--- src/rtl/pipe_stage_buf.sv ---
// Pipeline-stage register with valid/ready flow control, an optional skid entry,
// flush-to-bubble and a saturating back-pressure counter.
module pipe_stage_buf #(
  parameter int              DATA_W   = 64,
  parameter int              PC_W     = 32,
  parameter logic [PC_W-1:0] PC_RESET = 32'h0000_3000,
  parameter int              SKID     = 1
) (
  input  logic              clk,
  input  logic              reset,
  input  logic              in_valid,
  output logic              in_ready,
  input  logic [31:0]       in_instr,
  input  logic [PC_W-1:0]   in_pc,
  input  logic [DATA_W-1:0] in_data,
  input  logic [4:0]        in_wreg,
  input  logic              flush,
  output logic              out_valid,
  input  logic              out_ready,
  output logic [31:0]       out_instr,
  output logic [PC_W-1:0]   out_pc,
  output logic [PC_W-1:0]   out_pc8,
  output logic [DATA_W-1:0] out_data,
  output logic [4:0]        out_wreg,
  output logic [15:0]       stall_cnt
);

  // Handshake: a word moves when valid && ready on the same rising edge; valid never
  // waits on ready, and flush wins over any transfer in its cycle.
  logic              head_valid, skid_valid, rdy_q;
  logic [31:0]       head_instr, skid_instr;
  logic [PC_W-1:0]   head_pc, head_pc8, skid_pc;
  logic [DATA_W-1:0] head_data, skid_data;
  logic [4:0]        head_wreg, skid_wreg;
  logic [15:0]       stall_q;

  logic accept, pop;
  logic head_valid_n, skid_valid_n;
  logic head_load_in, head_load_skid, skid_load;

  // rdy_q is 0 in reset and 1 from the first edge after it, for both builds.
  assign in_ready = rdy_q && ((SKID != 0) || !head_valid || out_ready);
  assign accept   = in_valid && in_ready;
  assign pop      = head_valid && out_ready;

  always_comb begin
    head_valid_n   = head_valid;
    skid_valid_n   = skid_valid;
    head_load_in   = 1'b0;
    head_load_skid = 1'b0;
    skid_load      = 1'b0;
    if (accept && pop) begin
      if (skid_valid) begin
        head_load_skid = 1'b1;
        skid_load      = 1'b1;
      end else begin
        head_load_in = 1'b1;
      end
    end else if (accept) begin
      if (!head_valid) begin
        head_load_in = 1'b1;
        head_valid_n = 1'b1;
      end else begin
        skid_load    = 1'b1;
        skid_valid_n = 1'b1;
      end
    end else if (pop) begin
      if (skid_valid) begin
        head_load_skid = 1'b1;
        skid_valid_n   = 1'b0;
      end else begin
        head_valid_n = 1'b0;
      end
    end
    if (SKID == 0) skid_valid_n = 1'b0;
  end

  always_ff @(posedge clk or negedge reset) begin
    if (!reset) begin
      head_valid <= 1'b0;
      skid_valid <= 1'b0;
      rdy_q      <= 1'b0;
      head_instr <= '0;
      head_pc    <= PC_RESET;
      head_pc8   <= PC_RESET;
      head_data  <= '0;
      head_wreg  <= '0;
      skid_instr <= '0;
      skid_pc    <= '0;
      skid_data  <= '0;
      skid_wreg  <= '0;
    end else if (flush) begin
      head_valid <= 1'b0;
      skid_valid <= 1'b0;
      rdy_q      <= 1'b1;
      head_pc    <= PC_RESET;
      head_pc8   <= PC_RESET;
    end else begin
      head_valid <= head_valid_n;
      skid_valid <= skid_valid_n;
      rdy_q      <= !skid_valid_n;
      if (head_load_in) begin
        head_instr <= in_instr;
        head_pc    <= in_pc;
        head_pc8   <= in_pc + PC_W'(8);
        head_data  <= in_data;
        head_wreg  <= in_wreg;
      end else if (head_load_skid) begin
        head_instr <= skid_instr;
        head_pc    <= skid_pc;
        head_pc8   <= skid_pc + PC_W'(8);
        head_data  <= skid_data;
        head_wreg  <= skid_wreg;
      end
      if (skid_load) begin
        skid_instr <= in_instr;
        skid_pc    <= in_pc;
        skid_data  <= in_data;
        skid_wreg  <= in_wreg;
      end
    end
  end

  // Performance counter survives flush; only reset clears it.
  always_ff @(posedge clk or negedge reset) begin
    if (!reset) begin
      stall_q <= '0;
    end else if (head_valid && !out_ready && stall_q != 16'hFFFF) begin
      stall_q <= stall_q + 16'd1;
    end
  end

  assign out_valid = head_valid;
  assign out_instr = head_valid ? head_instr : 32'd0;
  assign out_wreg  = head_valid ? head_wreg : 5'd0;
  assign out_pc    = head_pc;
  assign out_pc8   = head_pc8;
  assign out_data  = head_data;
  assign stall_cnt = stall_q;

endmodule

--- config.mk ---
export PLATFORM = ihp-sg13g2
export DESIGN_NAME = pipe_stage_buf
export DESIGN_NICKNAME = d
export VERILOG_FILES = /design/src/rtl/pipe_stage_buf.sv
export SDC_FILE = /design/constraint.sdc
export NUM_CORES = 1
export LEC_CHECK = 0
export BUFFER_PORTS_ARGS = -buffer_cell sg13g2_buf_2
export CELL_PAD_IN_SITES_DETAIL_PLACEMENT = 1
export CELL_PAD_IN_SITES_GLOBAL_PLACEMENT = 2
export CORE_MARGIN = 20
export CORE_UTILIZATION = 35
export CTS_BUF_LIST = sg13g2_buf_4 sg13g2_buf_8
export DETAILED_ROUTE_END_ITERATION = 6
export PLACE_DENSITY_LB_ADDON = 0.1
export SETUP_SLACK_MARGIN = 0.4
export SLEW_MARGIN = 20
export SYNTH_ARGS = -nofsm -noshare
export SYNTH_HDL_FRONTEND = slang
export SYNTH_SLANG_ARGS = --single-unit
--- constraint.sdc ---
create_clock -name clk -period 1.4 [get_ports clk]
set_input_delay 0.28 -clock clk [delete_from_list [all_inputs] [get_ports clk]]
set_output_delay 0.28 -clock clk [all_outputs]
set_load 0.01 [all_outputs]
==> impl_metrics.tcl, run 1 <==
set metrics [dict create \
    status "finished clean" \
    remaining_drc_errors 0 \
    cts_tree "built" \
    yosysSeqAreaShare_pct 57.0 \
    worst-setup-path-type "reg -> reg" \
    drv_fanout 0 \
    area_delta_synth_final_pct 37.1 \
    p_per_area_mw_per_mm2 729 \
    worstMarginPinSlew_ns 0.253 \
    layout-drive-gt1-share_pct 35.6 \
    fin_crit_sh_pct 99.0 \
    start_util_pct 35.8 \
    synth_cell_types 34 \
    drtAntennaViolNets 0 \
    gp_congestion 0.567 \
    grt_max_degree 9 \
    clock_path_buffers 3 \
    maxSlewHeadroom_pct 89.9 \
    hold_viol 0 \
    std_cell_rows 72 \
    nNetsFinal 1977 \
    root_buffer "buf_8" \
    die_area_mm2 0.101 \
    insertion_delay_ns 0.31 \
    p_leak_nw 2610 \
    cp_max_fo 8 \
    cts_hold_buf 0 \
    ir_drop_mv 13.6 \
    fin_worst_skew_ns 0.0148 \
    first_global_vias 12400 \
    required_ns 1.58 \
    numCtsBuffers 49 \
    drt_iter0_drc 345 \
    drv_slew 0 \
    dpl.hpwl_um 51200 \
    finalPower_mw 27.0 \
    wl_per_cell_um 35.9 \
    num_vias 10800 \
    syn_area_mm2 0.0270 \
    yosysWarnings 1 \
    ys_ff_latch 314 \
    grt_overflow 0 \
    htreeDepth 3 \
    cts.clk_slew.worst_paths_ns 0.04 \
    insertedDiodeCount 0 \
    setup_viol_count_final 0 \
    whs_ns 0.175 \
    maxCapViolCount 0 \
    die_h_um 318 \
    grtUsageTotal_pct 8.26 \
    end_kind "flop" \
    grt_pass1_wl_um 95900 \
    drt_wl_total_um 66000 \
    syn-num-nets 1328 \
    cts.sink_count 314 \
    synth_cells 1190 \
    hold_path.class "in -> reg" \
    dr.pass1.iters 4 \
    antenna_found_initial 0 \
    crit_path_start_kind "flop" \
    setup_tns_ns 0 \
    rsz0062_at_grt "yes" \
    core_area_mm2 0.0755 \
    well_tap_count 0 \
    viasPerCell 5.88 \
    port_buffers 320 \
    die_x_um 318 \
    pin_count 321 \
    syn_avg_cell_area_um2 22.7 \
    max_freq_ghz 0.721 \
    final.min_clock_period_ns 1.39 \
    arrival_ns 1.57 \
]
==> cells in the final DEF (no fill, tap or decap), drive strengths merged, types with 7 or more instances in the layout <==
cell type,synthesis,final
dfrbpq,314,314
a21oi,16,16
and3,14,14
and2,52,52
nand4,13,13
xnor2,18,18
xor2,7,7
a22oi,10,10
nor2b,11,11
nand2b,7,7
o21ai,16,16
or3,9,9
and4,7,7
nor3,36,36
buf,87,734
nand2,43,43
mux2,380,380
nor2,79,79
inv,11,13
nand3,46,46
==> registers in the layout, summed over array words and instances, names as in the netlist <==
name        flops
out_data       64
skid_data      64
head_instr     32
out_pc         32
skid_instr     32
skid_pc        32
out_pc8        29
stall_cnt      16
head_wreg       5
skid_wreg       5
in_ready        1
out_valid       1
skid_valid      1
==> path summary, 6_finish.rpt <==
check	startpoint	end	slack [ns]	cells past startpoint
max	skid_valid	out_data[10]	0.01	11
min	in_data[51]	skid_data[51]	0.18	2
max reg2reg	skid_valid	out_data[10]	0.01	11
min reg2reg	out_pc8[4]	out_pc8[4]	0.30	2
max in group asynchronous	reset	skid_pc[27]	0.65	4
min in group asynchronous	reset	out_data[16]	0.27	2
==> what timing repair did <==
action                                  4_1_cts  5_1_grt
pin swaps                                    17       36
setup buffers                                30       71
endpoints found under the setup margin      350      372
hold endpoints to repair                      0        0
resized for setup                            96      232
==> synthesized netlist by cell type (all sizes together) <==
master | instances | area share [%]
or4 | 1 | 0.054
nor4 | 3 | 0.12
inv | 11 | 0.22
buf | 87 | 3.4
nand3 | 46 | 1.5
a221oi | 2 | 0.11
o21ai | 16 | 0.54
nand2 | 43 | 1.2
nor2 | 79 | 2.1
and4 | 7 | 0.39
dfrbpq | 314 | 57
xnor2 | 18 | 0.97
and2 | 52 | 1.7
nand2b | 7 | 0.26
a21o | 4 | 0.19
nor2b | 11 | 0.38
mux2 | 380 | 26
or2 | 4 | 0.13
xor2 | 7 | 0.38
nand4 | 13 | 0.52
a21oi | 16 | 0.54
or3 | 9 | 0.42
nor3 | 36 | 1.2
a22oi | 10 | 0.40
and3 | 14 | 0.66
==> per-layer routing <==
layer,GRT usage [%],wire length [µm],share of wire (%),vias to the layer above
Metal2,19.3,34900,53,5044
Metal4,0,94,0.14,0
Metal5,0,0,0,-
Metal1,-,-,-,5748
Metal3,14.2,31000,47,20
==> worst max-delay path, stage by stage, from the launching register on <==
cell	delay, ns
dfrbpq_2	0.20
nand2b_2	0.12
a21oi_2	0.09
buf_1	0.08
buf_1	0.07
buf_1	0.06
buf_2	0.09
buf_16	0.09
buf_16	0.09
buf_1	0.07
mux2_1	0.16
mux2_1	0.12
==> stage by stage <==
stage	util, %	cells	worst slack [ns]	cell area (µm²)
floorplan	-	1190	0.0426	28200
global placement	42.1	1687	-0.190	31800
detailed placement	42.1	1687	-0.202	31800
CTS	45.0	1768	0.00195	34000
global route	49.0	1839	-0.0726	37000
finish	49.0	1839	0.0137	37000
==> layout make-up <==
| cell class | instances | area, µm² |
|---|---|---|
| fillers | 4609 | 38500 |
| flip-flops and latches | 314 | 15400 |
| multi-input cells | 778 | 11000 |
| repair buffers | 685 | 9380 |
| clock buffers | 49 | 1160 |
| inverters | 11 | 65.3 |
| clock inverters | 2 | 16.3 |
==> logic make-up (layout without fill, tap and decap cells) <==
| group | count (synthesis) | in the layout | synth area share, % |
|---|---|---|---|
| buffers and inverters | 98 | 747 | 3.61 |
| AOI/OAI and AO/OA | 48 | 48 | 1.77 |
| xor gates and xnor gates | 25 | 25 | 1.34 |
| muxes | 380 | 380 | 25.6 |
| and+or+nand+nor | 325 | 325 | 10.7 |
| DFF | 314 | 314 | 57.0 |
==> power by group <==
part | switching (mW) | internal, mW
combinational | 2.11 | 3.48
clock | 2.34 | 2.59
sequential | 0.994 | 15.5
Note: power is estimated with default switching activity, not from simulation.
==> run 2, diff against run 1 <==
==> constraint.sdc (replaced) <==
create_clock -name clk -period 1.6 [get_ports clk]
set_input_delay 0.32 -clock clk [delete_from_list [all_inputs] [get_ports clk]]
set_output_delay 0.32 -clock clk [all_outputs]
set_load 0.01 [all_outputs]
==> impl_metrics.tcl, run 2 (synthesis gave the netlist of run 1 again) <==
set metrics [dict create \
    drv_slew 0 \
    max_freq_ghz 0.734 \
    final.min_clock_period_ns 1.36 \
    grt_max_degree 9 \
    std_cell_rows 72 \
    root_buffer "buf_8" \
    hold_path.class "in -> reg" \
    rsz0062_at_grt "yes" \
    nNetsFinal 1924 \
    fin_worst_skew_ns 0.0143 \
    hold_start "in_data[10]" \
    ir_drop_mv 9.08 \
    drt_wl_total_um 66300 \
    nFillCells 4591 \
    status "finished clean" \
    grt_overflow 0 \
    hold_viol 0 \
    layout-drive-gt1-share_pct 38.1 \
    wl_per_cell_um 37.1 \
    placed_area_mm2 0.0311 \
    grt_pass1_wl_um 96100 \
    rr_worst_depth 9 \
    antenna_found_initial 0 \
    worstReg2RegStart "out_valid" \
    maxCapViolCount 0 \
    insertion_delay_ns 0.30 \
    worstMarginPinSlew_ns 0.294 \
    drv_fanout 0 \
    die_area_mm2 0.101 \
    intPower_mw 18.9 \
    core_area_mm2 0.0755 \
    final_common_cell "mux2_1" \
    pin_count 321 \
    setup_viol_count_final 0 \
    layout_common_cells "367 x mux2_1, 358 x buf_2, 303 x dfrbpq_1, 124 x buf_1, 101 x buf_8" \
    cts_tree "built" \
    grtUsageTotal_pct 8.28 \
    end_kind "flop" \
    drt_iter0_drc 416 \
    numCtsBuffers 49 \
    p_leak_nw 2610 \
    gp_congestion 0.578 \
    min_to "skid_data[10]" \
    required_ns 1.78 \
    multi_input_area_mm2 0.0111 \
    num_vias 10800 \
    cts.clk_slew.worst_paths_ns 0.03 \
    insertedDiodeCount 0 \
    viasPerCell 6.05 \
    rrSetupSlack_ns 0.24 \
    remaining_drc_errors 0 \
    clock_path_buffers 3 \
    first_global_vias 12300 \
    switching_share_pct 20.1 \
    clockPowerShare_pct 18.1 \
    dpl.hpwl_um 50800 \
    dr.pass1.iters 4 \
    combinationalPowerShare_pct 21.1 \
    port_buffers 320 \
    die_h_um 318 \
    cts.sink_count 314 \
    maxSlewHeadroom_pct 88.3 \
    final_core_util_pct 49.3 \
    start_util_pct 35.8 \
    min_path_cells 2 \
    drtAntennaViolNets 0 \
    p_per_area_mw_per_mm2 636 \
    finalPower_mw 23.7 \
    rr_endpoint "out_data[51]" \
    p_sw_mw 4.75 \
    seq_area_mm2 0.0154 \
    cts_hold_buf 0 \
    arrival_ns 1.54 \
    seqPwrFrac_pct 60.8 \
    die_x_um 318 \
    fin_crit_sh_pct 85.1 \
    well_tap_count 0 \
    cp_max_fo 8 \
    stdcell_area_mm2 0.0372 \
    htreeDepth 3 \
    crit_path_start_kind "flop" \
    area_delta_synth_final_pct 37.9 \
    worst-setup-path-type "reg -> reg" \
]
[run 2: cell count changes in the layout (fill, tap and decap cells not counted), sizes merged]
| cell | change |
|---|---|
| buf | -53 |
| inv | +1 |
[run 2: critical path: stages (launching register included)]
cell and delay, ns:
dfrbpq_2 0.25, buf_1 0.10, a22oi_1 0.10, or2_1 0.16, nor2_2 0.10, buf_8 0.14
buf_8 0.09, buf_16 0.07, buf_16 0.07, mux2_1 0.15
[run 2: what timing repair did]
item / CTS / global route
pin swaps: 31 / 53
gates resized for setup: 285 / 148
cloned: 0 / 0
setup buffers: 60 / 48
setup endpoints to repair: 348 / 338
[run 2: how the worst max path moves through the flow]
stage | start | end | slack, ns | cells after the start
2_1_floorplan | in_pc[4] | out_pc8[15] | 0.20 | 9
3_3_place_gp | out_ready | skid_pc[23] | -0.02 | 8
3_5_place_dp | in_valid | out_pc[26] | -0.02 | 8
4_1_cts | out_valid | out_instr[24] | 0.26 | 5
5_1_grt | out_valid | out_data[61] | 0.15 | 9
6_report | out_valid | out_data[51] | 0.24 | 9
[run 2: cell type report]
class	instances	area share, %
Clock buffer	49	3.11
Clock inverter	3	0.0585
Inverter	11	0.166
Multi-Input combinational cell	778	29.9
Sequential cell	314	41.4
Timing Repair Buffer	632	25.4
[run 2: through the flow]
stage | TNS (ns) | setup slack (ns) | hold WS [ns] | std cells
finish | 0 | 0.238 | 0.219 | 1787
global route | 0 | 0.150 | 0.166 | 1787
CTS | 0 | 0.258 | 0.172 | 1739
detailed placement | -0.0541 | -0.0219 | 0.286 | 1627
global placement | -0.161 | -0.0179 | 0.288 | 1627
floorplan | 0 | 0.203 | 0.284 | 1190
[run 2: per-layer routing]
metal	up-vias	track usage, %	wire [µm]
Metal1	5663	-	-
Metal2	5094	19.5	35500
Metal3	55	14.1	30500
Metal4	0	0	339
Metal5	-	0	0
[run 2: power groups by stage]
stage	Sequential (mW)	Combinational [mW]	Clock (mW)
final	14.4	4.99	4.28
after global routing	14.6	5.39	4.65
after CTS	14.4	4.77	4.38
after detailed placement	14.5	4.09	0
after global placement	14.5	4.04	0
after floorplan	14.4	2.43	0
==> run 3, diff against run 2 <==
--- a/config.mk
+++ b/config.mk
@@ -6,6 +6,7 @@
 export NUM_CORES = 1
 export LEC_CHECK = 0
 export BUFFER_PORTS_ARGS = -buffer_cell sg13g2_buf_2
+export CAP_MARGIN = 0
 export CELL_PAD_IN_SITES_DETAIL_PLACEMENT = 1
 export CELL_PAD_IN_SITES_GLOBAL_PLACEMENT = 2
 export CORE_MARGIN = 20
@@ -13,7 +14,7 @@
 export CTS_BUF_LIST = sg13g2_buf_4 sg13g2_buf_8
 export DETAILED_ROUTE_END_ITERATION = 6
 export PLACE_DENSITY_LB_ADDON = 0.1
-export SETUP_SLACK_MARGIN = 0.4
+export SETUP_SLACK_MARGIN = 0.1
 export SLEW_MARGIN = 20
 export SYNTH_ARGS = -nofsm -noshare
 export SYNTH_HDL_FRONTEND = slang
==> impl_metrics.tcl, run 3 (synthesis gave the netlist of run 1 again) <==
set metrics [dict create \
    fin_crit_sh_pct 89.9 \
    setup_viol_count_final 0 \
    layout_common_cells "375 x mux2_1, 370 x buf_2, 309 x dfrbpq_1, 128 x buf_1, 79 x nor2_1" \
    layout-drive-gt1-share_pct 28.2 \
    drtAntennaViolNets 0 \
    rsz0062_at_grt "yes" \
    nNetsFinal 1829 \
    rr_worst_depth 7 \
    ir_drop_mv 8.99 \
    grtUsageTotal_pct 8.12 \
    worstReg2RegStart "skid_pc[5]" \
    num_vias 10400 \
    grt_max_degree 9 \
    drt_iter0_drc 401 \
    whs_ns 0.207 \
    seqPwrFrac_pct 63.5 \
    end_kind "flop" \
    grt_overflow 0 \
    std_cell_rows 72 \
    fin_worst_skew_ns 0.0153 \
    finalPower_mw 22.7 \
    cp_max_fo 8 \
    p_per_area_mw_per_mm2 703 \
    intPower_mw 18.2 \
    port_buffers 320 \
    grt_busiest_layer "Metal2" \
    final_common_cell "mux2_1" \
    use_metal3_pct 13.5 \
    drv_fanout 0 \
    dr.pass1.iters 4 \
    insertion_delay_ns 0.31 \
    worstMarginPinSlew_ns 0.256 \
    setup_tns_ns 0 \
    grtUsagemetal4_pct 0.138 \
    clockPowerShare_pct 18.7 \
    hold_viol 0 \
    area_delta_synth_final_pct 19.8 \
    nFillCells 4910 \
    arrival_ns 1.63 \
    htreeDepth 3 \
    use_metal2_pct 19.4 \
    drt_wl_total_um 63500 \
    gp_congestion 0.566 \
    worst-setup-path-type "reg -> reg" \
    numCtsBuffers 49 \
    min_path_cells 2 \
    required_ns 1.79 \
    insertedDiodeCount 0 \
    root_buffer "buf_8" \
    die_x_um 318 \
    core_area_mm2 0.0755 \
    p_leak_nw 2780 \
    drv_slew 0 \
    die_h_um 318 \
    maxCapViolCount 0 \
    route.metal4.wl_um 550 \
    wl_metal2_um 34100 \
    clock_path_buffers 3 \
    remaining_drc_errors 0 \
    metal3WireLength_um 28900 \
    start_util_pct 35.8 \
    cts.sink_count 314 \
    die_area_mm2 0.101 \
    crit_path_start_kind "flop" \
    cts.clk_slew.worst_paths_ns 0.04 \
    hold_path.class "in -> reg" \
    first_global_vias 11900 \
    cts_tree "built" \
    pin_count 321 \
    dpl.hpwl_um 51100 \
    antenna_found_initial 0 \
    well_tap_count 0 \
    rr_endpoint "out_pc8[21]" \
    status "finished clean" \
    wl_per_cell_um 37.6 \
    final.min_clock_period_ns 1.44 \
    max_freq_ghz 0.696 \
    hold_start "flush" \
    final_core_util_pct 42.8 \
    viasPerCell 6.13 \
    maxSlewHeadroom_pct 89.8 \
    switching_share_pct 19.9 \
    grt_pass1_wl_um 93700 \
    rrSetupSlack_ns 0.16 \
    combinationalPowerShare_pct 17.8 \
    p_sw_mw 4.53 \
    min_to "out_valid" \
]
==> run 3: changes by cell type in the layout (fill, tap and decap cells not counted), moves of 30 or more <==
cell and change:
buf_16 -86, nor2_1 +36, nor2_2 -36, buf_8 -30, nor3_1 +30, nor3_2 -30
==> run 3: critical path: stages, from the launching register on <==
cell	delay (ns)
dfrbpq_2	0.22
and4_2	0.22
and4_1	0.18
mux2_2	0.17
buf_8	0.11
nand4_1	0.16
and3_1	0.13
or3_1	0.14
==> run 3: layout make-up <==
cell class / count / area [µm²] / area share, %
Multi-Input combinational cell: 778 / 10700 / 33.0
Inverter: 11 / 59.9 / 0.185
Timing Repair Buffer: 537 / 5050 / 15.6
Clock buffer: 49 / 1160 / 3.57
Clock inverter: 2 / 16.3 / 0.0505
Sequential cell: 314 / 15400 / 47.6
==> run 3: worst max-delay path by stage <==
stage / from / endpoint / slack [ns]
detailed placement: out_ready / out_pc8[30] / -0.06
floorplan: in_pc[3] / out_pc8[27] / 0.11
finish: skid_pc[5] / out_pc8[21] / 0.16
global placement: out_ready / out_data[3] / -0.04
CTS: skid_pc[5] / out_pc8[13] / 0.11
global route: stall_cnt[2] / stall_cnt[14] / 0.09
==> run 3: power groups by stage <==
stage               sequential (mW)  clock [mW]  combinational (mW)
global route                   14.6        4.64                4.45
CTS                            14.5        4.35                4.12
global placement               14.5           0                4.04
detailed placement             14.5           0                4.09
floorplan                      14.3           0                2.35
finish                         14.4        4.26                4.05
==> run 3: routing by layer <==
metal   up-vias  share of wire, %
Metal5        -                 0
Metal4        0              0.87
Metal3       58                46
Metal2     4842                54
Metal1     5459                 -
==> run 3: stage by stage <==
stage	cells	setup WS [ns]	instance area [µm²]
global route	1691	0.0894	32300
floorplan	1190	0.113	27000
global placement	1634	-0.0389	31000
detailed placement	1634	-0.0566	31000
CTS	1689	0.105	32300
finish	1691	0.162	32300
==> run 3: repair_timing <==
item	CTS	global route
hold buffers	0	0
gates resized for setup	10	23
endpoints found under the setup margin	74	189
pin swaps	0	4
setup buffers	4	2
